File: config.mk
export PLATFORM = ihp-sg13g2
export DESIGN_NAME = mem_cache_ctrl_flat
export DESIGN_NICKNAME = d
export VERILOG_FILES = /design/src/rtl/mem_cache_ctrl_pkg.sv /design/src/rtl/mem_cache_ctrl_if.sv /design/src/rtl/mem_cache_ctrl_tag_array.sv /design/src/rtl/mem_cache_ctrl.sv /design/src/flat_wrapper.sv
export SDC_FILE = /design/constraint.sdc
export NUM_CORES = 1
export LEC_CHECK = 0
export ABC_AREA = 1
export ABC_CLOCK_PERIOD_IN_PS = 2700
export BUFFER_PORTS_ARGS = -buffer_cell sg13g2_buf_4
export CAP_MARGIN = 20
export CORE_UTILIZATION = 62
export CTS_BUF_LIST = sg13g2_buf_2 sg13g2_buf_4 sg13g2_buf_8
export CTS_CLUSTER_DIAMETER = 100
export DETAILED_ROUTE_END_ITERATION = 6
export PLACE_DENSITY = 0.83
export SLEW_MARGIN = 20
export SYNTH_ARGS = -nofsm -noshare
export SYNTH_HDL_FRONTEND = slang
export SYNTH_SLANG_ARGS = --single-unit
File: constraint.sdc
create_clock -name clk -period 2.7 [get_ports clk]
set_input_delay 0.405 -clock clk [delete_from_list [all_inputs] [get_ports clk]]
set_output_delay 0.405 -clock clk [all_outputs]
set_load 0.05 [all_outputs]
File: src/rtl/mem_cache_ctrl_pkg.sv
// Shared definitions for the direct-mapped write-through cache controller:
// FSM state encodings, cache mode constant and a saturating counter helper.
package mem_cache_ctrl_pkg;

    localparam int CACHE_MODE_DIRECT = 0;

    typedef enum logic [2:0] {
        ST_IDLE    = 3'd0,
        ST_RD_HIT  = 3'd1,
        ST_MEM_RD  = 3'd2,
        ST_FILL    = 3'd3,
        ST_MEM_WR  = 3'd4,
        ST_WR_DONE = 3'd5
    } state_t;

    function automatic logic [15:0] sat_inc16(input logic [15:0] v);
        if (v == 16'hFFFF) begin
            return v;
        end else begin
            return v + 16'd1;
        end
    endfunction

endpackage

File: src/rtl/mem_cache_ctrl_if.sv
// CPU load/store handshake plus word-memory bus of the cache controller.
// master = controller side, slave = CPU/memory environment side.
interface mem_cache_ctrl_if;
    logic        cpu_req;
    logic        cpu_we;
    logic [31:0] cpu_addr;
    logic [31:0] cpu_wdata;
    logic        flush;
    logic        cpu_ready;
    logic        cpu_rvalid;
    logic [31:0] cpu_rdata;
    logic        cpu_wdone;
    logic        memRead;
    logic        memWrite;
    logic [31:0] location;
    logic [31:0] value;
    logic [31:0] mem_out;
    logic [15:0] hit_cnt;
    logic [15:0] miss_cnt;

    modport master (
        input  cpu_req, cpu_we, cpu_addr, cpu_wdata, flush, mem_out,
        output cpu_ready, cpu_rvalid, cpu_rdata, cpu_wdone,
               memRead, memWrite, location, value, hit_cnt, miss_cnt
    );

    modport slave (
        output cpu_req, cpu_we, cpu_addr, cpu_wdata, flush, mem_out,
        input  cpu_ready, cpu_rvalid, cpu_rdata, cpu_wdone,
               memRead, memWrite, location, value, hit_cnt, miss_cnt
    );
endinterface

File: src/rtl/mem_cache_ctrl_tag_array.sv
// One-word-per-line tag/data store: combinational read, single write port,
// valid bits cleared by async reset or synchronous flush.
module mem_cache_ctrl_tag_array #(
    parameter int INDEX_W = 4,
    parameter int TAG_W   = 4
) (
    input  logic               clk,
    input  logic               rst_n,
    input  logic               flush,
    input  logic [INDEX_W-1:0] rd_index,
    output logic               rd_valid,
    output logic [TAG_W-1:0]   rd_tag,
    output logic [31:0]        rd_data,
    input  logic               wr_en,
    input  logic [INDEX_W-1:0] wr_index,
    input  logic [TAG_W-1:0]   wr_tag,
    input  logic [31:0]        wr_data
);
    localparam int LINES = 2 ** INDEX_W;

    logic [LINES-1:0] valid_r;
    logic [TAG_W-1:0] tag_r  [LINES];
    logic [31:0]      data_r [LINES];

    // Valid bits: a flush wipes every line, a write marks its line valid.
    always_ff @(posedge clk or negedge rst_n) begin
        if (!rst_n) begin
            valid_r <= '0;
        end else if (flush) begin
            valid_r <= '0;
        end else if (wr_en) begin
            valid_r[wr_index] <= 1'b1;
        end
    end

    // Tag and data payload; meaningless until the matching valid bit is set.
    always_ff @(posedge clk) begin
        if (wr_en) begin
            tag_r[wr_index]  <= wr_tag;
            data_r[wr_index] <= wr_data;
        end
    end

    assign rd_valid = valid_r[rd_index];
    assign rd_tag   = tag_r[rd_index];
    assign rd_data  = data_r[rd_index];

endmodule

File: src/rtl/mem_cache_ctrl.sv
// Direct-mapped, write-through, no-write-allocate cache controller between the
// CPU load/store path and a word memory with fixed access latency MEM_LAT.
module mem_cache_ctrl
    import mem_cache_ctrl_pkg::*;
#(
    parameter int ADDR_W  = 8,
    parameter int INDEX_W = 4,
    parameter int MEM_LAT = 2
) (
    input  logic              clk,
    input  logic              rst_n,
    mem_cache_ctrl_if.master  bus
);
    localparam int TAG_W = ADDR_W - INDEX_W;
    localparam int CNT_W = $clog2(MEM_LAT + 1);
    localparam logic [CNT_W-1:0] LAT_LOAD = CNT_W'(MEM_LAT);
    localparam logic [CNT_W-1:0] CNT_ONE  = CNT_W'(1);

    state_t             state_r;
    logic               ready_r;
    logic [ADDR_W-1:0]  addr_r;
    logic [31:0]        wdata_r;
    logic [CNT_W-1:0]   cnt_r;
    logic               mem_read_r;
    logic               mem_write_r;
    logic [31:0]        location_r;
    logic [31:0]        value_r;
    logic               rvalid_r;
    logic [31:0]        rdata_r;
    logic               wdone_r;
    logic [15:0]        hit_cnt_r;
    logic [15:0]        miss_cnt_r;

    logic               ready_s;
    logic               accept_s;
    logic               flush_s;
    logic [INDEX_W-1:0] rd_index_s;
    logic [TAG_W-1:0]   cmp_tag_s;
    logic               rd_valid_s;
    logic [TAG_W-1:0]   rd_tag_s;
    logic [31:0]        rd_data_s;
    logic               hit_s;
    logic               wr_en_s;
    logic [31:0]        wr_data_s;
    logic               unused_s;

    assign unused_s = ^bus.cpu_addr[31:ADDR_W];

    // ready_r tracks "FSM is in IDLE" but is 0 during reset, so ready stays low until released.
    assign ready_s  = ready_r & ~bus.flush;
    assign accept_s = bus.cpu_req & ready_s;
    assign flush_s  = bus.flush & (state_r == ST_IDLE);

    // Lookup uses the live CPU address while idle, the latched one otherwise.
    always_comb begin
        if (state_r == ST_IDLE) begin
            rd_index_s = bus.cpu_addr[INDEX_W-1:0];
            cmp_tag_s  = bus.cpu_addr[ADDR_W-1:INDEX_W];
        end else begin
            rd_index_s = addr_r[INDEX_W-1:0];
            cmp_tag_s  = addr_r[ADDR_W-1:INDEX_W];
        end
    end

    assign hit_s = rd_valid_s & (rd_tag_s == cmp_tag_s);

    // Line writes: fill after a read miss, or update on the last cycle of a store hit.
    always_comb begin
        wr_en_s   = 1'b0;
        wr_data_s = wdata_r;
        if (state_r == ST_FILL) begin
            wr_en_s   = 1'b1;
            wr_data_s = rdata_r;
        end else if ((state_r == ST_MEM_WR) && (cnt_r == CNT_ONE)) begin
            wr_en_s   = hit_s;
            wr_data_s = wdata_r;
        end else begin
            wr_en_s   = 1'b0;
            wr_data_s = wdata_r;
        end
    end

    mem_cache_ctrl_tag_array #(
        .INDEX_W (INDEX_W),
        .TAG_W   (TAG_W)
    ) u_tag_array (
        .clk      (clk),
        .rst_n    (rst_n),
        .flush    (flush_s),
        .rd_index (rd_index_s),
        .rd_valid (rd_valid_s),
        .rd_tag   (rd_tag_s),
        .rd_data  (rd_data_s),
        .wr_en    (wr_en_s),
        .wr_index (addr_r[INDEX_W-1:0]),
        .wr_tag   (addr_r[ADDR_W-1:INDEX_W]),
        .wr_data  (wr_data_s)
    );

    // Controller FSM with all bus/CPU outputs registered.
    always_ff @(posedge clk or negedge rst_n) begin
        if (!rst_n) begin
            state_r     <= ST_IDLE;
            ready_r     <= 1'b0;
            addr_r      <= '0;
            wdata_r     <= 32'd0;
            cnt_r       <= '0;
            mem_read_r  <= 1'b0;
            mem_write_r <= 1'b0;
            location_r  <= 32'd0;
            value_r     <= 32'd0;
            rvalid_r    <= 1'b0;
            rdata_r     <= 32'd0;
            wdone_r     <= 1'b0;
            hit_cnt_r   <= 16'd0;
            miss_cnt_r  <= 16'd0;
        end else begin
            rvalid_r <= 1'b0;
            wdone_r  <= 1'b0;
            ready_r  <= 1'b0;
            case (state_r)
                ST_IDLE: begin
                    if (accept_s) begin
                        addr_r  <= bus.cpu_addr[ADDR_W-1:0];
                        wdata_r <= bus.cpu_wdata;
                        if (bus.cpu_we) begin
                            state_r     <= ST_MEM_WR;
                            mem_write_r <= 1'b1;
                            location_r  <= 32'(bus.cpu_addr[ADDR_W-1:0]);
                            value_r     <= bus.cpu_wdata;
                            cnt_r       <= LAT_LOAD;
                        end else if (hit_s) begin
                            state_r   <= ST_RD_HIT;
                            rvalid_r  <= 1'b1;
                            rdata_r   <= rd_data_s;
                            hit_cnt_r <= sat_inc16(hit_cnt_r);
                        end else begin
                            state_r    <= ST_MEM_RD;
                            mem_read_r <= 1'b1;
                            location_r <= 32'(bus.cpu_addr[ADDR_W-1:0]);
                            cnt_r      <= LAT_LOAD;
                            miss_cnt_r <= sat_inc16(miss_cnt_r);
                        end
                    end else begin
                        ready_r <= 1'b1;
                    end
                end
                ST_RD_HIT: begin
                    state_r <= ST_IDLE;
                    ready_r <= 1'b1;
                end
                ST_MEM_RD: begin
                    if (cnt_r == CNT_ONE) begin
                        state_r    <= ST_FILL;
                        mem_read_r <= 1'b0;
                        rdata_r    <= bus.mem_out;
                        rvalid_r   <= 1'b1;
                    end else begin
                        cnt_r <= cnt_r - CNT_ONE;
                    end
                end
                ST_FILL: begin
                    state_r <= ST_IDLE;
                    ready_r <= 1'b1;
                end
                ST_MEM_WR: begin
                    if (cnt_r == CNT_ONE) begin
                        state_r     <= ST_WR_DONE;
                        mem_write_r <= 1'b0;
                        wdone_r     <= 1'b1;
                    end else begin
                        cnt_r <= cnt_r - CNT_ONE;
                    end
                end
                ST_WR_DONE: begin
                    state_r <= ST_IDLE;
                    ready_r <= 1'b1;
                end
                default: begin
                    state_r     <= ST_IDLE;
                    mem_read_r  <= 1'b0;
                    mem_write_r <= 1'b0;
                end
            endcase
        end
    end

    assign bus.cpu_ready  = ready_s;
    assign bus.cpu_rvalid = rvalid_r;
    assign bus.cpu_rdata  = rdata_r;
    assign bus.cpu_wdone  = wdone_r;
    assign bus.memRead    = mem_read_r;
    assign bus.memWrite   = mem_write_r;
    assign bus.location   = location_r;
    assign bus.value      = value_r;
    assign bus.hit_cnt    = hit_cnt_r;
    assign bus.miss_cnt   = miss_cnt_r;

endmodule

File: src/flat_wrapper.sv
// flat-port wrapper written by rule: the top's interface ports become plain ports
module mem_cache_ctrl_flat import mem_cache_ctrl_pkg::*;
#(
    parameter int ADDR_W  = 8,
    parameter int INDEX_W = 4,
    parameter int MEM_LAT = 2
)
  (clk, rst_n, bus_cpu_req, bus_cpu_we, bus_cpu_addr, bus_cpu_wdata, bus_flush, bus_mem_out, bus_cpu_ready, bus_cpu_rvalid, bus_cpu_rdata, bus_cpu_wdone, bus_memRead, bus_memWrite, bus_location, bus_value, bus_hit_cnt, bus_miss_cnt);
  mem_cache_ctrl_if bus_i ();
  input  logic clk;
  input  logic rst_n;
  input wire logic [$bits(bus_i.cpu_req)-1:0] bus_cpu_req;
  input wire logic [$bits(bus_i.cpu_we)-1:0] bus_cpu_we;
  input wire logic [$bits(bus_i.cpu_addr)-1:0] bus_cpu_addr;
  input wire logic [$bits(bus_i.cpu_wdata)-1:0] bus_cpu_wdata;
  input wire logic [$bits(bus_i.flush)-1:0] bus_flush;
  input wire logic [$bits(bus_i.mem_out)-1:0] bus_mem_out;
  output wire logic [$bits(bus_i.cpu_ready)-1:0] bus_cpu_ready;
  output wire logic [$bits(bus_i.cpu_rvalid)-1:0] bus_cpu_rvalid;
  output wire logic [$bits(bus_i.cpu_rdata)-1:0] bus_cpu_rdata;
  output wire logic [$bits(bus_i.cpu_wdone)-1:0] bus_cpu_wdone;
  output wire logic [$bits(bus_i.memRead)-1:0] bus_memRead;
  output wire logic [$bits(bus_i.memWrite)-1:0] bus_memWrite;
  output wire logic [$bits(bus_i.location)-1:0] bus_location;
  output wire logic [$bits(bus_i.value)-1:0] bus_value;
  output wire logic [$bits(bus_i.hit_cnt)-1:0] bus_hit_cnt;
  output wire logic [$bits(bus_i.miss_cnt)-1:0] bus_miss_cnt;
  assign bus_i.cpu_req = bus_cpu_req;
  assign bus_i.cpu_we = bus_cpu_we;
  assign bus_i.cpu_addr = bus_cpu_addr;
  assign bus_i.cpu_wdata = bus_cpu_wdata;
  assign bus_i.flush = bus_flush;
  assign bus_i.mem_out = bus_mem_out;
  assign bus_cpu_ready = bus_i.cpu_ready;
  assign bus_cpu_rvalid = bus_i.cpu_rvalid;
  assign bus_cpu_rdata = bus_i.cpu_rdata;
  assign bus_cpu_wdone = bus_i.cpu_wdone;
  assign bus_memRead = bus_i.memRead;
  assign bus_memWrite = bus_i.memWrite;
  assign bus_location = bus_i.location;
  assign bus_value = bus_i.value;
  assign bus_hit_cnt = bus_i.hit_cnt;
  assign bus_miss_cnt = bus_i.miss_cnt;
  mem_cache_ctrl #(.ADDR_W(ADDR_W), .INDEX_W(INDEX_W), .MEM_LAT(MEM_LAT)) u_core (.clk(clk), .rst_n(rst_n), .bus(bus_i));
endmodule
**Yosys cells after proc, flatten, opt, wreduce, memory -nomap -nowiden**

Memory sizes are Yosys's and may differ from the RTL's.
Index checks and enable logic that the tools add are counted.

- $add $sub $neg: 3
- Order comparisons: 3
- Eq/ne operators: 19
- Mux-type cells: 47
- Bitwise operators: 12
- Reduce and logical (&&, ||, !) cells: 20

Operators by type and width:

| kind | count |
|---|---|
| 32-bit two-way mux | 7 |
| 32-bit case mux with 2 select lines | 1 |
| 16-bit by 1-bit adder with 16-bit output, second input constant | 2 |
| 16-bit == test, second input constant | 2 |
| 16-bit two-way mux | 2 |
| 5-bit AND reduction | 4 |
| 1-bit two-way mux | 18 |
| 16-bit bitwise OR | 1 |
| 3-bit two-way mux | 4 |
| 2-bit != test, second input constant | 6 |
| 4-bit by 5-bit less-than comparator with 1-bit output, second input constant | 2 |
| 2-bit two-way mux | 5 |
| 3-bit case mux with 3 select lines | 1 |
| 3-bit AND reduction | 3 |
| 4-bit two-way mux | 2 |
| 4-bit AND reduction | 2 |
| 4-bit OR reduction | 2 |
| 1-bit NOT | 7 |
| 3-bit by 2-bit == test with 1-bit output, second input constant | 2 |
| 3-bit == test, second input constant | 2 |
| 2-bit by 1-bit != test with 1-bit output, second input constant | 3 |
| 1-bit case mux with 3 select lines | 2 |
| 2-bit nonzero test | 3 |
| 1-bit AND | 4 |
| 15 further kinds | 17 |

- Bits in registers: 194
- RAM bits: 576
- Output and inout port bits: 133
- Logic and storage cells: 121
- Memories: 2

Memory list:

| name | depth | width | read ports | clocked after memory_dff | write ports | line | text |
|---|---|---|---|---|---|---|---|
| u_core.u_tag_array.data_r | 16 | 32 | 1 | 0 | 1 | mem_cache_ctrl_tag_array.sv:23 | `logic [31:0] data_r [LINES];` |
| u_core.u_tag_array.tag_r | 16 | 4 | 1 | 0 | 1 | mem_cache_ctrl_tag_array.sv:22 | `logic [TAG_W-1:0] tag_r [LINES];` |

**Longest topological paths before layout**

Gate-level depths: netlist (run 1).

- Depth after elaboration: 9
- Gate-level depth with buffers: 27
- Mapped depth without buffers: 19

**By module**

From an unflattened synthesis (run 1), not the netlist that was laid out.

- Cells, all modules: 4,428
- Area, all modules: 70,572.8 um^2

By module, submodules not included:

| module | instances | cells each | area an instance (um^2) | sequential area each (um^2) |
|---|---|---|---|---|
| mem_cache_ctrl_tag_array | 1 | 3,495 | 56,585.7 | 29,001.4 |
| mem_cache_ctrl | 1 | 933 | 13,987.1 | 7,544.3 |

**Least setup slack after synthesis (run 1)**

Ideal clock, no wire load.

- Kind: register to register
- From: register u_core.state_r[0]
- To: memory u_core.u_tag_array.data_r[1][13]
- Library setup time: 0.118 ns
- Arrival time: 1.993 ns
- Data required time: 2.582 ns
- Slack: 0.588 ns
- Stages on the path, launching flop included: 27
- Buffers on the path: 11
- Period minus slack after synthesis: 2.112 ns
- Cells stage by stage: dfrbpq_1 > buf_8 > nor2_2 > nand2_2 > buf_8 > buf_8 > nand2_1 > nand2_2 > buf_8 > buf_8 > buf_8 > o21ai_1 > nand2_1 > nand3_1 > nand2_1 > xnor2_1 > nor2_2 > nand3_1 > buf_4 > nand2_2 > buf_8 > buf_16 > nand2_2 > buf_8 > buf_8 > nand2_2 > nand2_2

- Word-level cells in the longest chain between the ends: 9
- Elaborated cells between the ends (all ways): 16

Ends and longest elaborated chain:

| item | line | text |
|---|---|---|
| start, declared | mem_cache_ctrl.sv:19 | `state_t state_r;` |
| start signal, assigned | mem_cache_ctrl.sv:103 | `state_r <= ST_IDLE;` |
| start signal, assigned | mem_cache_ctrl.sv:127 | `state_r <= ST_MEM_WR;` |
| start signal, assigned | mem_cache_ctrl.sv:133 | `state_r <= ST_RD_HIT;` |
| 3-bit zero test | mem_cache_ctrl.sv:56 | `if (state_r == ST_IDLE) begin` |
| 4-bit two-way mux | mem_cache_ctrl.sv:56 |  |
| memory 16 x 4 bit / 1-bit binary-select mux with 4-bit select (equally long branches) | -- |  |
| 4-bit == test / 1-bit two-way mux (equally long branches) | mem_cache_ctrl.sv:65, mem_cache_ctrl_tag_array.sv:44 |  |
| 1-bit AND | mem_cache_ctrl.sv:65 | `assign hit_s = rd_valid_s & (rd_tag_s == cmp_tag_s);` |
| 1-bit two-way mux | mem_cache_ctrl.sv:74 | `end else if ((state_r == ST_MEM_WR) && (cnt_r == CNT_ONE)) begin` |
| 1-bit two-way mux | mem_cache_ctrl.sv:71 | `if (state_r == ST_FILL) begin` |
| 1-bit two-way mux | mem_cache_ctrl_tag_array.sv:38 | `if (wr_en) begin` |
| 1-bit two-way mux (implied by the code) | mem_cache_ctrl_tag_array.sv:40 | `data_r[wr_index] <= wr_data;` |
| end, declared | mem_cache_ctrl_tag_array.sv:23 |  |

Parallel ways exist; a longest one is shown, timed or not. The select of a mux whose other input is x is not followed.

**Final worst setup path (run 1)**

- From: register u_core.state_r[0]
- To: memory u_core.u_tag_array.tag_r[13][3]

- Word-level cells in the longest chain between the ends: 9
- Elaborated cells between the ends (all ways): 15

Ends and longest elaborated chain:

| item | line | text |
|---|---|---|
| 3-bit zero test | mem_cache_ctrl.sv:56 |  |
| 4-bit two-way mux | mem_cache_ctrl.sv:56 |  |
| memory 16 x 4 bit / 1-bit binary-select mux with 4-bit select (equally long branches) | -- |  |
| 4-bit == test / 1-bit two-way mux (equally long branches) | mem_cache_ctrl.sv:65, mem_cache_ctrl_tag_array.sv:44 |  |
| 1-bit AND | mem_cache_ctrl.sv:65 |  |
| 1-bit two-way mux | mem_cache_ctrl.sv:74 |  |
| 1-bit two-way mux * | mem_cache_ctrl.sv:71 |  |
| 1-bit two-way mux * | mem_cache_ctrl_tag_array.sv:38 |  |
| 1-bit two-way mux (implied by the code) * | mem_cache_ctrl_tag_array.sv:39 | `tag_r[wr_index] <= wr_tag;` |
| end, declared | mem_cache_ctrl_tag_array.sv:22 |  |

Mark *: on every way between the ends. The rest lies on a longest branch, timed or not. The select of a mux whose other input is x is not followed.

==> qor.yml, run 1 <==
sta:
  holdWs_ps: 178.6
  fmax_ghz: 0.3879
  timing.final.crit_share_pct: 95.47
  fin_skew_ps: 17.93
  period_needed_ps: 2578
  setup_viol: 0
  rsz0062_at_grt: "true"
  slew_headroom_pct: 68.78
  totalNegativeSetupSlack_ps: 0
  drv_fanout: 1
  tightest_slew_ps: 782.8
  final_max_slew_viol_count: 0
  hold_viol: 0
detailed_routing:
  antenna_left: 0
  viasPerCell: 6.107
  drt_wl_total_um: 176800
  drtPass1Iterations: 5
  wl_per_cell_um: 28.86
  dr.first_iter.drc_count: 3171
  drc: 0
  dr_total_vias: 37420
floorplanning:
  die_area_um2: 148100
  io_pins: 234
  initial_utilization_pct: 62.46
  rows: 92
  dieWidth_um: 384.9
  tap-cell-count: 0
  dieHeight_um: 384.9
  core_area_um2: 121500
clock_network:
  cts.sinks: 746
  h-tree-depth: 4
  tritoncts: "done"
  cts_made_buffers: 112
  clkLatencyLatePin_ps: 400
  cts_root_buf: "buf_8"
  cts.path.max_buffers: 3
  path_clk_slew_ps: 30
placed_design:
  dp.final_hpwl_um: 135000
  place.gp.congestion: 0.5039
  port_buffers: 185
logic_synthesis:
  yosysSeqAreaShare_pct: 48.15
  synth.avg_cell_area_um2: 15.43
  ys_warn_count: 1
  syn_inst: 4919
  ys_ff_latch: 746
  syn_area_um2: 75900
  synthDistinctLibCells: 34
power_and_ir_drop:
  power.density_nw_per_um2: 583.5
  leakage_uw: 2.729
  max-vdd-ir-drop_v: 0.01388
  power.total_uw: 50600
grt:
  grt_start_max_net_pins: 17
  grt_usage_pct: 15.04
  grt_pass1_wl_um: 262100
  antenna_found_initial: 1
  overflow: 0
  first_global_vias: 34890
run_status:
  status: "finished with violations"
  violations: "fanout limit"
cells_and_area:
  antenna_cells: 0
  layout-drive-gt1-share_pct: 17.36
  syn_to_final_growth_pct: 14.26
  fillers: 5535
  fin_nets: 6227
min_path:
  hold_class: "in2reg"
worst_setup_path:
  cp-end-kind: "flip-flop"
  startpoint_type: "flip-flop"
  critPathMaxFanout: 8
  required_ps: 2980
  cp_data_arrival_time_ps: 2860
  critPathKind: "reg2reg"
job:
  maxCapViolCount: 0
-- logic make-up (layout without fill, tap and decap cells) --
kind of cell	after synthesis	count (layout)	share of synthesized area [%]
AND/OR/NAND/NOR	2773	2773	31.35
buffers and inverters	767	1378	12.63
flip-flops	746	746	48.15
AO/OA/AOI/OAI	598	598	7.214
XOR/XNOR	31	31	0.5928
other	2	600	0.01912
multiplexers	2	2	0.04781
-- worst paths after layout --
| check | from | end | slack (ps) | cells past startpoint |
|---|---|---|---|---|
| worst max-delay path | u_core.state_r[0] | u_core.u_tag_array.tag_r[13][3] | 120 | 22 |
| worst min-delay path | bus_cpu_addr[2] | u_core.addr_r[2] | 180 | 3 |
| worst max register to register | u_core.state_r[0] | u_core.u_tag_array.tag_r[13][3] | 120 | 22 |
| worst min register to register | u_core.u_tag_array.tag_r[12][1] | u_core.u_tag_array.tag_r[12][1] | 280 | 2 |
| max in group asynchronous | rst_n | u_core.wdata_r[16] | 1710 | 4 |
| min in group asynchronous | rst_n | u_core.bus.miss_cnt[10] | 380 | 2 |
-- synthesized netlist by cell type --
| master | count | area [um2] |
|---|---|---|
| nand2_1 | 1095 | 7947 |
| nand3_1 | 954 | 8655 |
| dfrbpq_1 | 746 | 36550 |
| nand2_2 | 407 | 4431 |
| o21ai_1 | 359 | 3257 |
| buf_1 | 292 | 2119 |
| inv_1 | 276 | 1502 |
| a21oi_1 | 224 | 2032 |
| nand2b_1 | 172 | 1560 |
| nor2_1 | 102 | 740.3 |
| buf_16 | 89 | 4037 |
| buf_8 | 55 | 1297 |
| buf_2 | 28 | 254.0 |
| buf_4 | 23 | 333.8 |
| xnor2_1 | 22 | 319.3 |
| nand4_1 | 17 | 185.1 |
| a21o_1 | 11 | 139.7 |
| xor2_1 | 9 | 130.6 |
| nor2b_1 | 6 | 54.43 |
| nor2_2 | 5 | 54.43 |
| nor2b_2 | 5 | 63.50 |
| or2_1 | 4 | 36.29 |
| a22oi_1 | 3 | 32.55 |
| inv_2 | 2 | 14.52 |
| mux2_1 | 2 | 36.29 |
| nor3_1 | 2 | 18.14 |
| nor4_1 | 2 | 21.77 |
| a21oi_2 | 1 | 14.52 |
| and2_1 | 1 | 9.072 |
| inv_4 | 1 | 10.89 |
| inv_8 | 1 | 18.14 |
| nor3_2 | 1 | 16.33 |
| tiehi | 1 | 7.258 |
| tielo | 1 | 7.258 |
-- sequential cells by signal, summed over array words and instances, names as in the netlist --
name	flops
u_core.bus.memRead	1
u_core.addr_r	8
u_core.u_tag_array.data_r	512
u_core.bus.memWrite	1
u_core.wdata_r	32
u_core.cnt_r	2
u_core.state_r	3
u_core.bus.cpu_wdone	1
u_core.ready_r	1
u_core.bus.value	32
u_core.bus.hit_cnt	16
u_core.bus.cpu_rdata	32
u_core.bus.cpu_rvalid	1
u_core.u_tag_array.tag_r	64
u_core.bus.miss_cnt	16
u_core.bus.location	8
u_core.u_tag_array.valid_r	16
-- timing repair --
action,4_1_cts,5_1_grt
cloned,0,0
endpoints found under the setup margin,49,612
hold buffers,0,0
setup buffers,5,30
pin swaps,4,17
resized for setup,5,101
-- report_power, final --
| group | total [uW] | internal [uW] | switching, uW |
|---|---|---|---|
| sequential | 23800 | 21800 | 1980 |
| clock | 5910 | 3090 | 2820 |
| combinational | 20900 | 7540 | 13300 |
| total | 50600 | 32500 | 18100 |
-- cell type report --
class	count	area, um2	share of cell area (%)
sequential	746	36550	42.15
timing repair buffer	982	11700	13.49
clock buffer	113	2665	3.073
multi-input combinational	3404	29870	34.44
tie	600	4355	5.021
clock inverter	3	32.66	0.03766
inverter	280	1546	1.783
-- placed cells by master, fill, tap and decap left out, drive strengths merged --
cell,netlist,layout
a21o,11,11
a21oi,225,225
a22oi,3,3
and2,1,1
buf,487,1095
dfrbpq,746,746
inv,280,283
mux2,2,2
nand2,1502,1502
nand2b,172,172
nand3,954,954
nand4,17,17
nor2,107,107
nor2b,11,11
nor3,3,3
nor4,2,2
o21ai,359,359
or2,4,4
tiehi,1,576
tielo,1,24
xnor2,22,22
xor2,9,9
-- metrics by stage --
stage | util, % | cell area (um2) | setup slack (ps) | cells
2_1_floorplan | - | 80240 | 588.2 | 5517
3_3_place_gp | 68.28 | 82980 | 19.84 | 5975
3_5_place_dp | 68.29 | 82990 | -293.1 | 5977
4_1_cts | 70.57 | 85760 | 5.101 | 6098
5_1_grt | 71.36 | 86720 | -62.42 | 6128
6_report | 71.36 | 86720 | 122.3 | 6128
-- critical path, stage by stage (launching register included) --
cell and delay [ps]:
dfrbpq_2 190, nor2_2 80, buf_2 100, nand3_1 150, nand2_2 160, buf_8 120
nand2b_1 60, nand3_1 40, nand3_1 140, nand3_1 110, nand2_2 100, xnor2_1 130
nor2_2 80, nand3_1 150, nand2_2 100, buf_8 100, buf_16 80, buf_16 70
nand2_2 140, buf_8 160, buf_8 90, nand2_1 40, nand2_1 40
-- layer usage --
layer   part of all wire [%]  global-route usage, %  up-vias  wire, um
Metal5                  0.25                      0        -       441
Metal4                   8.2                  1.054       43     14510
Metal3                    42                  23.00     1990     73830
Metal2                    50                  37.58    17060     88070
Metal1                     -                      -    18330         -
Power figures use the tool's default switching activity.
==> inputs of run 2 (changes only) <==
--- a/config.mk
+++ b/config.mk
@@ -9,11 +9,11 @@
 export ABC_CLOCK_PERIOD_IN_PS = 2700
 export BUFFER_PORTS_ARGS = -buffer_cell sg13g2_buf_4
 export CAP_MARGIN = 20
-export CORE_UTILIZATION = 62
+export CORE_UTILIZATION = 28
 export CTS_BUF_LIST = sg13g2_buf_2 sg13g2_buf_4 sg13g2_buf_8
 export CTS_CLUSTER_DIAMETER = 100
 export DETAILED_ROUTE_END_ITERATION = 6
-export PLACE_DENSITY = 0.83
+export GPL_ROUTABILITY_DRIVEN = 1
 export SLEW_MARGIN = 20
 export SYNTH_ARGS = -nofsm -noshare
 export SYNTH_HDL_FRONTEND = slang
==> run 2 against run 1 <==
  * The flow still finishes with violations (fanout limit)
  * Design area grew 4.0%
  * First-iteration DRC count shrank 36%
  * Global-route usage decreased by 7.6 points
  * Register-to-register slack hardly changed
  * Critical path depth is 3 higher
  * Final cell count increased by 0.59%
  * Combinational power is 3% higher
  * Utilization decreased by 38 points
  * Total power is 1.4% higher
  * Die area grew 110%
  * Critical endpoint is now u_core.u_tag_array.data_r[8][21]
  * Largest cell class unchanged
  * Largest power group unchanged
==> qor.yml, run 2 (same netlist as run 1, synthesis figures left out) <==
run_status:
  status: "finished with violations"  # unchanged
  violations: "fanout limit"  # unchanged
floorplanning:
  dieHeight_um: 555.7  # was 384.9 um
  die_area_um2: 308700  # was 148100 um2
  io_pins: 234  # unchanged
  tap-cell-count: 0  # unchanged
  initial_utilization_pct: 28.17  # was 62.46%
  dieWidth_um: 555.7  # was 384.9 um
  rows: 137  # was 92
  core_area_um2: 269500  # was 121500 um2
sta:
  slew_headroom_pct: 61.16  # was 68.78%
  setup_viol: 0  # unchanged
  fin_skew_ps: 13.77  # was 17.93 ps
  hold_viol: 0  # unchanged
  timing.final.crit_share_pct: 95.74  # was 95.47%
  fmax_ghz: 0.3869  # was 0.3879 GHz
  tightest_slew_ps: 973.8  # was 782.8 ps
  rsz0062_at_grt: "true"  # unchanged
  drv_fanout: 1  # unchanged
  totalNegativeSetupSlack_ps: 0  # unchanged
  period_needed_ps: 2585  # was 2578 ps
  final_max_slew_viol_count: 0  # unchanged
clock_network:
  clkLatencyLatePin_ps: 410  # was 400 ps
  path_clk_slew_ps: 30  # about the same
  cts_made_buffers: 111  # was 112
  h-tree-depth: 4  # unchanged
  tritoncts: "done"  # unchanged
  cts.sinks: 746  # unchanged
  cts_root_buf: "buf_8"  # unchanged
  holdBufCountCts: 0  # unchanged
  cts.path.max_buffers: 3  # unchanged
cells_and_area:
  layout_common_cells: "nand3_1 (954), nand2_1 (792), dfrbpq_1 (744)"  # was nand2_1 (1063), nand3_1 (954), dfrbpq_1 (743)
  final_cell_area_um2: 90200  # was 86720 um2
  final_common_cell: "nand3_1"  # was nand2_1
  reg_top3: "u_core.u_tag_array.data_r x512, u_core.u_tag_array.tag_r x64"  # unchanged
  layout-drive-gt1-share_pct: 22.33  # was 17.36%
  fin_cells: 6164  # was 6128
  largest_reg_flops: 512  # unchanged
  fin_nets: 6261  # was 6227
  syn_to_final_growth_pct: 18.84  # was 14.26%
  largest_register: "u_core.u_tag_array.data_r"  # unchanged
worst_setup_path:
  crit_slowest_cell: "dfrbpq_1"  # was dfrbpq_2
  worst_r2r_path_depth: 25  # was 22
  startpoint_type: "flip-flop"  # unchanged
  r2r_start: "u_core.state_r[2]"  # was u_core.state_r[0]
  crit_path_max_incr_delay_ps: 200  # was 190 ps
  cp.depth: 25  # was 22
  critPathMaxFanout: 8  # unchanged
  timing.critical_path.mode_cell: "nand3_1"  # unchanged
  required_ps: 2990  # was 2980 ps
  startpoint: "u_core.state_r[2]"  # was u_core.state_r[0]
  cp_top_family: "simple AND/OR/NAND/NOR gates"  # unchanged
  cp-end-kind: "flip-flop"  # unchanged
  cp_data_arrival_time_ps: 2870  # was 2860 ps
  critPathKind: "reg2reg"  # unchanged
  worst-path-buf-inv: 9  # was 7
power_and_ir_drop:
  power.density_nw_per_um2: 568.8  # was 583.5 nW/um2
  max-vdd-ir-drop_v: 0.02328  # was 0.01388 V
  leakage_uw: 11.71  # was 2.729 uW
placed_design:
  dp.final_hpwl_um: 139300  # was 135000 um
  place_inst: 5996  # was 5977
  place.gp.congestion: 0.4880  # was 0.5039
  place_area_um2: 83690  # was 82990 um2
  port_buffers: 185  # unchanged
detailed_routing:
  drt_wl_total_um: 183300  # was 176800 um
  antenna_left: 0  # unchanged
  drc: 0  # unchanged
  dr_total_vias: 35760  # was 37420
  metal2_length_um: 92490  # was 88070 um
  dr_wl_metal3_um: 84160  # was 73830 um
  top_layer: "Metal5"  # unchanged
  drtPass1Iterations: 5  # unchanged
  wl_metal4_um: 6570  # was 14510 um
  wl_per_cell_um: 29.73  # was 28.86 um
  viasPerCell: 5.801  # was 6.107
  dr.first_iter.drc_count: 2033  # was 3171
grt:
  overflow: 0  # unchanged
  first_global_vias: 35760  # was 34890
  grt_start_max_net_pins: 17  # unchanged
  grt_usage_pct: 7.443  # was 15.04%
  grt_pass1_wl_um: 269700  # was 262100 um
  antenna_found_initial: 0  # was 1
min_path:
  hold_depth: 3  # unchanged
  hp-start: "bus_cpu_addr[1]"  # was bus_cpu_addr[2]
  hold_class: "in2reg"  # unchanged
job:
  maxCapViolCount: 0  # unchanged
-- run 2: worst paths after layout --
kind | end | slack, ps
min reg2reg | u_core.u_tag_array.data_r[5][22] | 280
max reg2reg | u_core.u_tag_array.data_r[8][21] | 120
min in group asynchronous | u_core.bus.hit_cnt[11] | 240
max | u_core.u_tag_array.data_r[8][21] | 120
max in group asynchronous | u_core.bus.cpu_rdata[15] | 1660
min | u_core.addr_r[1] | 170
-- run 2: metal layers --
metal,vias to the layer above,track usage [%]
Metal3,887,12.70
Metal4,10,0.1995
Metal1,18370,-
Metal2,16500,17.24
Metal5,-,0
-- run 2: worst min-delay path, stage by stage --
cell	delay [ps]
buf_4	60
nand2_1	40
o21ai_1	40
-- run 2: metrics by stage --
| stage | utilization (%) | power (uW) | setup WS (ps) | hold WS (ps) |
|---|---|---|---|---|
| 6_report | 33.48 | 51310 | 115.1 | 173.3 |
| 5_1_grt | 33.47 | 54120 | -139.1 | 56.33 |
| 4_1_cts | 32.17 | 50200 | 1.610 | 70.67 |
| 3_5_place_dp | 31.06 | 44050 | -321.0 | 274.6 |
| 3_3_place_gp | 31.04 | 43700 | -70.61 | 272.3 |
| 2_1_floorplan | - | 37250 | 588.2 | 262.1 |
-- run 2: power breakdown --
part           switching (uW)  internal, uW
sequential               2000         21800
clock                    2880          3090
combinational           13500          8030
-- run 2: area by class of cell --
cell class	count	area [um2]
fillers	17520	179300
flip-flops and latches	746	36550
multi-input cells	3404	30860
repair buffers	1017	14180
tie cells	600	4355
clock buffers	113	2665
inverters	280	1550
clock inverters	1	18.14
diodes	3	16.33
-- run 2: repair_timing --
item                       4_1_cts  5_1_grt
resized for setup               21      493
pin swaps                       12       21
setup endpoints to repair      385      646
setup buffers                   23       32
==> inputs of run 3 (changes only) <==
--- a/config.mk
+++ b/config.mk
@@ -9,6 +9,7 @@
 export ABC_CLOCK_PERIOD_IN_PS = 2700
 export BUFFER_PORTS_ARGS = -buffer_cell sg13g2_buf_4
 export CAP_MARGIN = 20
+export CORE_MARGIN = 25
 export CORE_UTILIZATION = 28
 export CTS_BUF_LIST = sg13g2_buf_2 sg13g2_buf_4 sg13g2_buf_8
 export CTS_CLUSTER_DIAMETER = 100
==> run 3 against run 2 <==
  * The flow still finishes with violations (fanout limit)
  * Total power fell by 1.1%
  * Clock-buffer cell count unchanged
  * Non-clock buffer count is 19 lower
  * Wire length increased by 2.7%
  * Critical path depth down 1
  * Worst setup slack improved by 18 ps
  * Utilization decreased by 0.82 points
  * Clock skew is 6.4 ps higher
  * Hold slack worse by 1.2 ps
  * Largest power group unchanged
==> qor.yml, run 3 (same netlist as run 1, synthesis figures left out) <==
cells_and_area:
  layout_common_cells: "nand2_1 (1016), nand3_1 (954), dfrbpq_1 (744)"  # was nand3_1 (954), nand2_1 (792), dfrbpq_1 (744)
  largest_register: "u_core.u_tag_array.data_r"  # unchanged
  final_common_cell: "nand2_1"  # was nand3_1
  antenna_cells: 0  # was 3
  fin_nets: 6242  # was 6261
  fillers: 17680  # was 17520
  largest_reg_flops: 512  # unchanged
  post-route-util_pct: 32.65  # was 33.48%
  layout-drive-gt1-share_pct: 18.53  # was 22.33%
  reg_top3: "u_core.u_tag_array.data_r x512, u_core.u_tag_array.tag_r x64"  # unchanged
  syn_to_final_growth_pct: 15.80  # was 18.84%
power_and_ir_drop:
  switching_power_uw: 18210  # was 18330 uW
  leakage_uw: 11.78  # was 11.71 uW
  p_int_uw: 32500  # was 32960 uW
  pwr-share-comb_pct: 41.3  # was 41.9%
  power_frac_seq_pct: 46.9  # was 46.5%
  swShare_pct: 35.90  # was 35.73%
  max-vdd-ir-drop_v: 0.01665  # was 0.02328 V
  power.density_nw_per_um2: 577.1  # was 568.8 nW/um2
  p_clk_share_pct: 11.8  # was 11.6%
worst_setup_path:
  r2r_start: "u_core.state_r[0]"  # was u_core.state_r[2]
  critPathMaxFanout: 8  # unchanged
  cp-end-kind: "flip-flop"  # unchanged
  critPathKind: "reg2reg"  # unchanged
  crit_slowest_cell: "dfrbpq_2"  # was dfrbpq_1
  startpoint_type: "flip-flop"  # unchanged
  r2r_slack_ps: 130  # was 120 ps
  worst_r2r_path_depth: 24  # was 25
  cp_data_arrival_time_ps: 2850  # was 2870 ps
  timing.critical_path.mode_cell: "nand2_2"  # was nand3_1
  worstPathCellList: "nor2_2 -> nand2_2 -> buf_2 -> nand2_2 -> nand2_2 -> buf_8 -> buf_2 -> buf_1 -> a21oi_1 -> o21ai_1 -> nand3_1 -> nand3_1 -> nand2_1 -> nand3_1 -> nor2_2 -> nand3_1 -> nand2_2 -> buf_8 -> buf_16 -> nand2_2 -> buf_8 -> buf_16 -> nand2_2 -> nand2_2"
  reg2reg_to: "u_core.u_tag_array.data_r[0][14]"  # was u_core.u_tag_array.data_r[8][21]
  crit_path_max_incr_delay_ps: 190  # was 200 ps
  required_ps: 2990  # about the same
grt:
  antenna_found_initial: 0  # unchanged
  first_global_vias: 35710  # was 35760
  grt_start_max_net_pins: 17  # unchanged
  grt_pass1_wl_um: 275200  # was 269700 um
  overflow: 0  # unchanged
  grt_usage_pct: 7.249  # was 7.443%
sta:
  period_needed_ps: 2567  # was 2585 ps
  rsz0062_at_grt: "true"  # unchanged
  fmax_ghz: 0.3895  # was 0.3869 GHz
  hold_viol: 0  # unchanged
  totalNegativeSetupSlack_ps: 0  # unchanged
  drv_fanout: 1  # unchanged
  timing.final.crit_share_pct: 95.09  # was 95.74%
  slew_headroom_pct: 66.59  # was 61.16%
  setup_viol: 0  # unchanged
  tightest_slew_ps: 837.7  # was 973.8 ps
  final_max_slew_viol_count: 0  # unchanged
  fin_skew_ps: 20.13  # was 13.77 ps
placed_design:
  port_buffers: 185  # unchanged
  dp.final_hpwl_um: 145600  # was 139300 um
  place.gp.congestion: 0.5155  # was 0.4880
detailed_routing:
  drt_wl_total_um: 188200  # was 183300 um
  dr_wl_metal3_um: 88790  # was 84160 um
  wl_metal4_um: 6589  # was 6570 um
  wl_per_cell_um: 30.64  # was 29.73 um
  dr.first_iter.drc_count: 1940  # was 2033
  drtPass1Iterations: 5  # unchanged
  dr_total_vias: 35770  # was 35760
  antenna_left: 0  # unchanged
  drc: 0  # unchanged
  metal2_length_um: 92760  # was 92490 um
  viasPerCell: 5.822  # was 5.801
min_path:
  hp-start: "bus_cpu_addr[2]"  # was bus_cpu_addr[1]
  min_to: "u_core.addr_r[2]"  # was u_core.addr_r[1]
  hold_class: "in2reg"  # unchanged
  hold_depth: 3  # unchanged
floorplanning:
  core_area_um2: 269200  # was 269500 um2
  rows: 137  # unchanged
  tap-cell-count: 0  # unchanged
  io_pins: 234  # unchanged
  dieWidth_um: 570.7  # was 555.7 um
  die_area_um2: 325600  # was 308700 um2
  dieHeight_um: 570.7  # was 555.7 um
  initial_utilization_pct: 28.19  # was 28.17%
clock_network:
  tritoncts: "done"  # unchanged
  cts.sinks: 746  # unchanged
  path_clk_slew_ps: 40  # was 30 ps
  clkLatencyLatePin_ps: 410  # about the same
  h-tree-depth: 4  # unchanged
  cts_root_buf: "buf_8"  # unchanged
  cts_made_buffers: 111  # unchanged
  cts.path.max_buffers: 3  # unchanged
run_status:
  violations: "fanout limit"  # unchanged
  status: "finished with violations"  # unchanged
job:
  maxCapViolCount: 0  # unchanged
## run 3: how the worst max path moves through the flow
stage	startpoint	endpoint	slack, ps	cells past startpoint
floorplan	u_core.state_r[0]	u_core.u_tag_array.data_r[1][13]	590	26
global placement	bus_cpu_addr[2]	u_core.u_tag_array.data_r[9][31]	-100	23
detailed placement	bus_cpu_addr[2]	u_core.u_tag_array.data_r[2][21]	-120	21
CTS	u_core.state_r[1]	u_core.u_tag_array.data_r[9][24]	4	23
global route	u_core.state_r[0]	u_core.u_tag_array.data_r[0][26]	-130	27
finish	u_core.state_r[0]	u_core.u_tag_array.data_r[0][14]	130	24
## run 3: final cells by class
class,count,area [um2],share of cell area [%]
Clock buffer,113,2665,3.032
Inverter,280,1553,1.767
Tie cell,600,4355,4.954
Multi-Input combinational cell,3404,30040,34.18
Sequential cell,746,36550,41.58
Clock inverter,2,18.14,0.02064
Timing Repair Buffer,998,12710,14.46
## run 3: per-layer routing
metal / GRT usage [%] / vias up / part of all wire (%)
Metal1: - / 18340 / -
Metal4: 0.1232 / 10 / 3.5
Metal5: 0 / - / 0.035
Metal3: 12.54 / 927 / 47
Metal2: 16.68 / 16490 / 49
## run 3: power groups by stage
| stage | Combinational [uW] | Sequential [uW] | Clock [uW] |
|---|---|---|---|
| floorplan | 12900 | 24300 | 0 |
| global placement | 20000 | 23800 | 0 |
| detailed placement | 20300 | 23900 | 0 |
| CTS | 20400 | 23800 | 6010 |
| global route | 22900 | 24100 | 6400 |
| finish | 20900 | 23800 | 5990 |
## run 3: repair_timing
action | CTS | global route
setup endpoints to repair | 299 | 626
setup buffers | 14 | 19
resized for setup | 4 | 151
pin swaps | 5 | 22
hold buffers | 0 | 0
## run 3: worst max-delay path: cells and delay by family, from the launching register on
family / cells / cell delay, ps
DFF: 1 / 190
AOI/OAI and AO/OA: 2 / 160
and+or+nand+nor: 14 / 1160
buffers and inverters: 8 / 920
## run 3: metrics by stage
step	instances	hold slack, ps	total power [uW]	worst slack (ps)	cell area [um2]
global route	6143	87.46	53450	-134.1	87900
CTS	6126	91.39	50140	4.016	86920
finish	6143	172.1	50720	132.7	87900
global placement	5997	273.0	43780	-96.40	84110
detailed placement	5997	275.1	44150	-119.1	84110
floorplan	5517	262.1	37250	588.2	80240
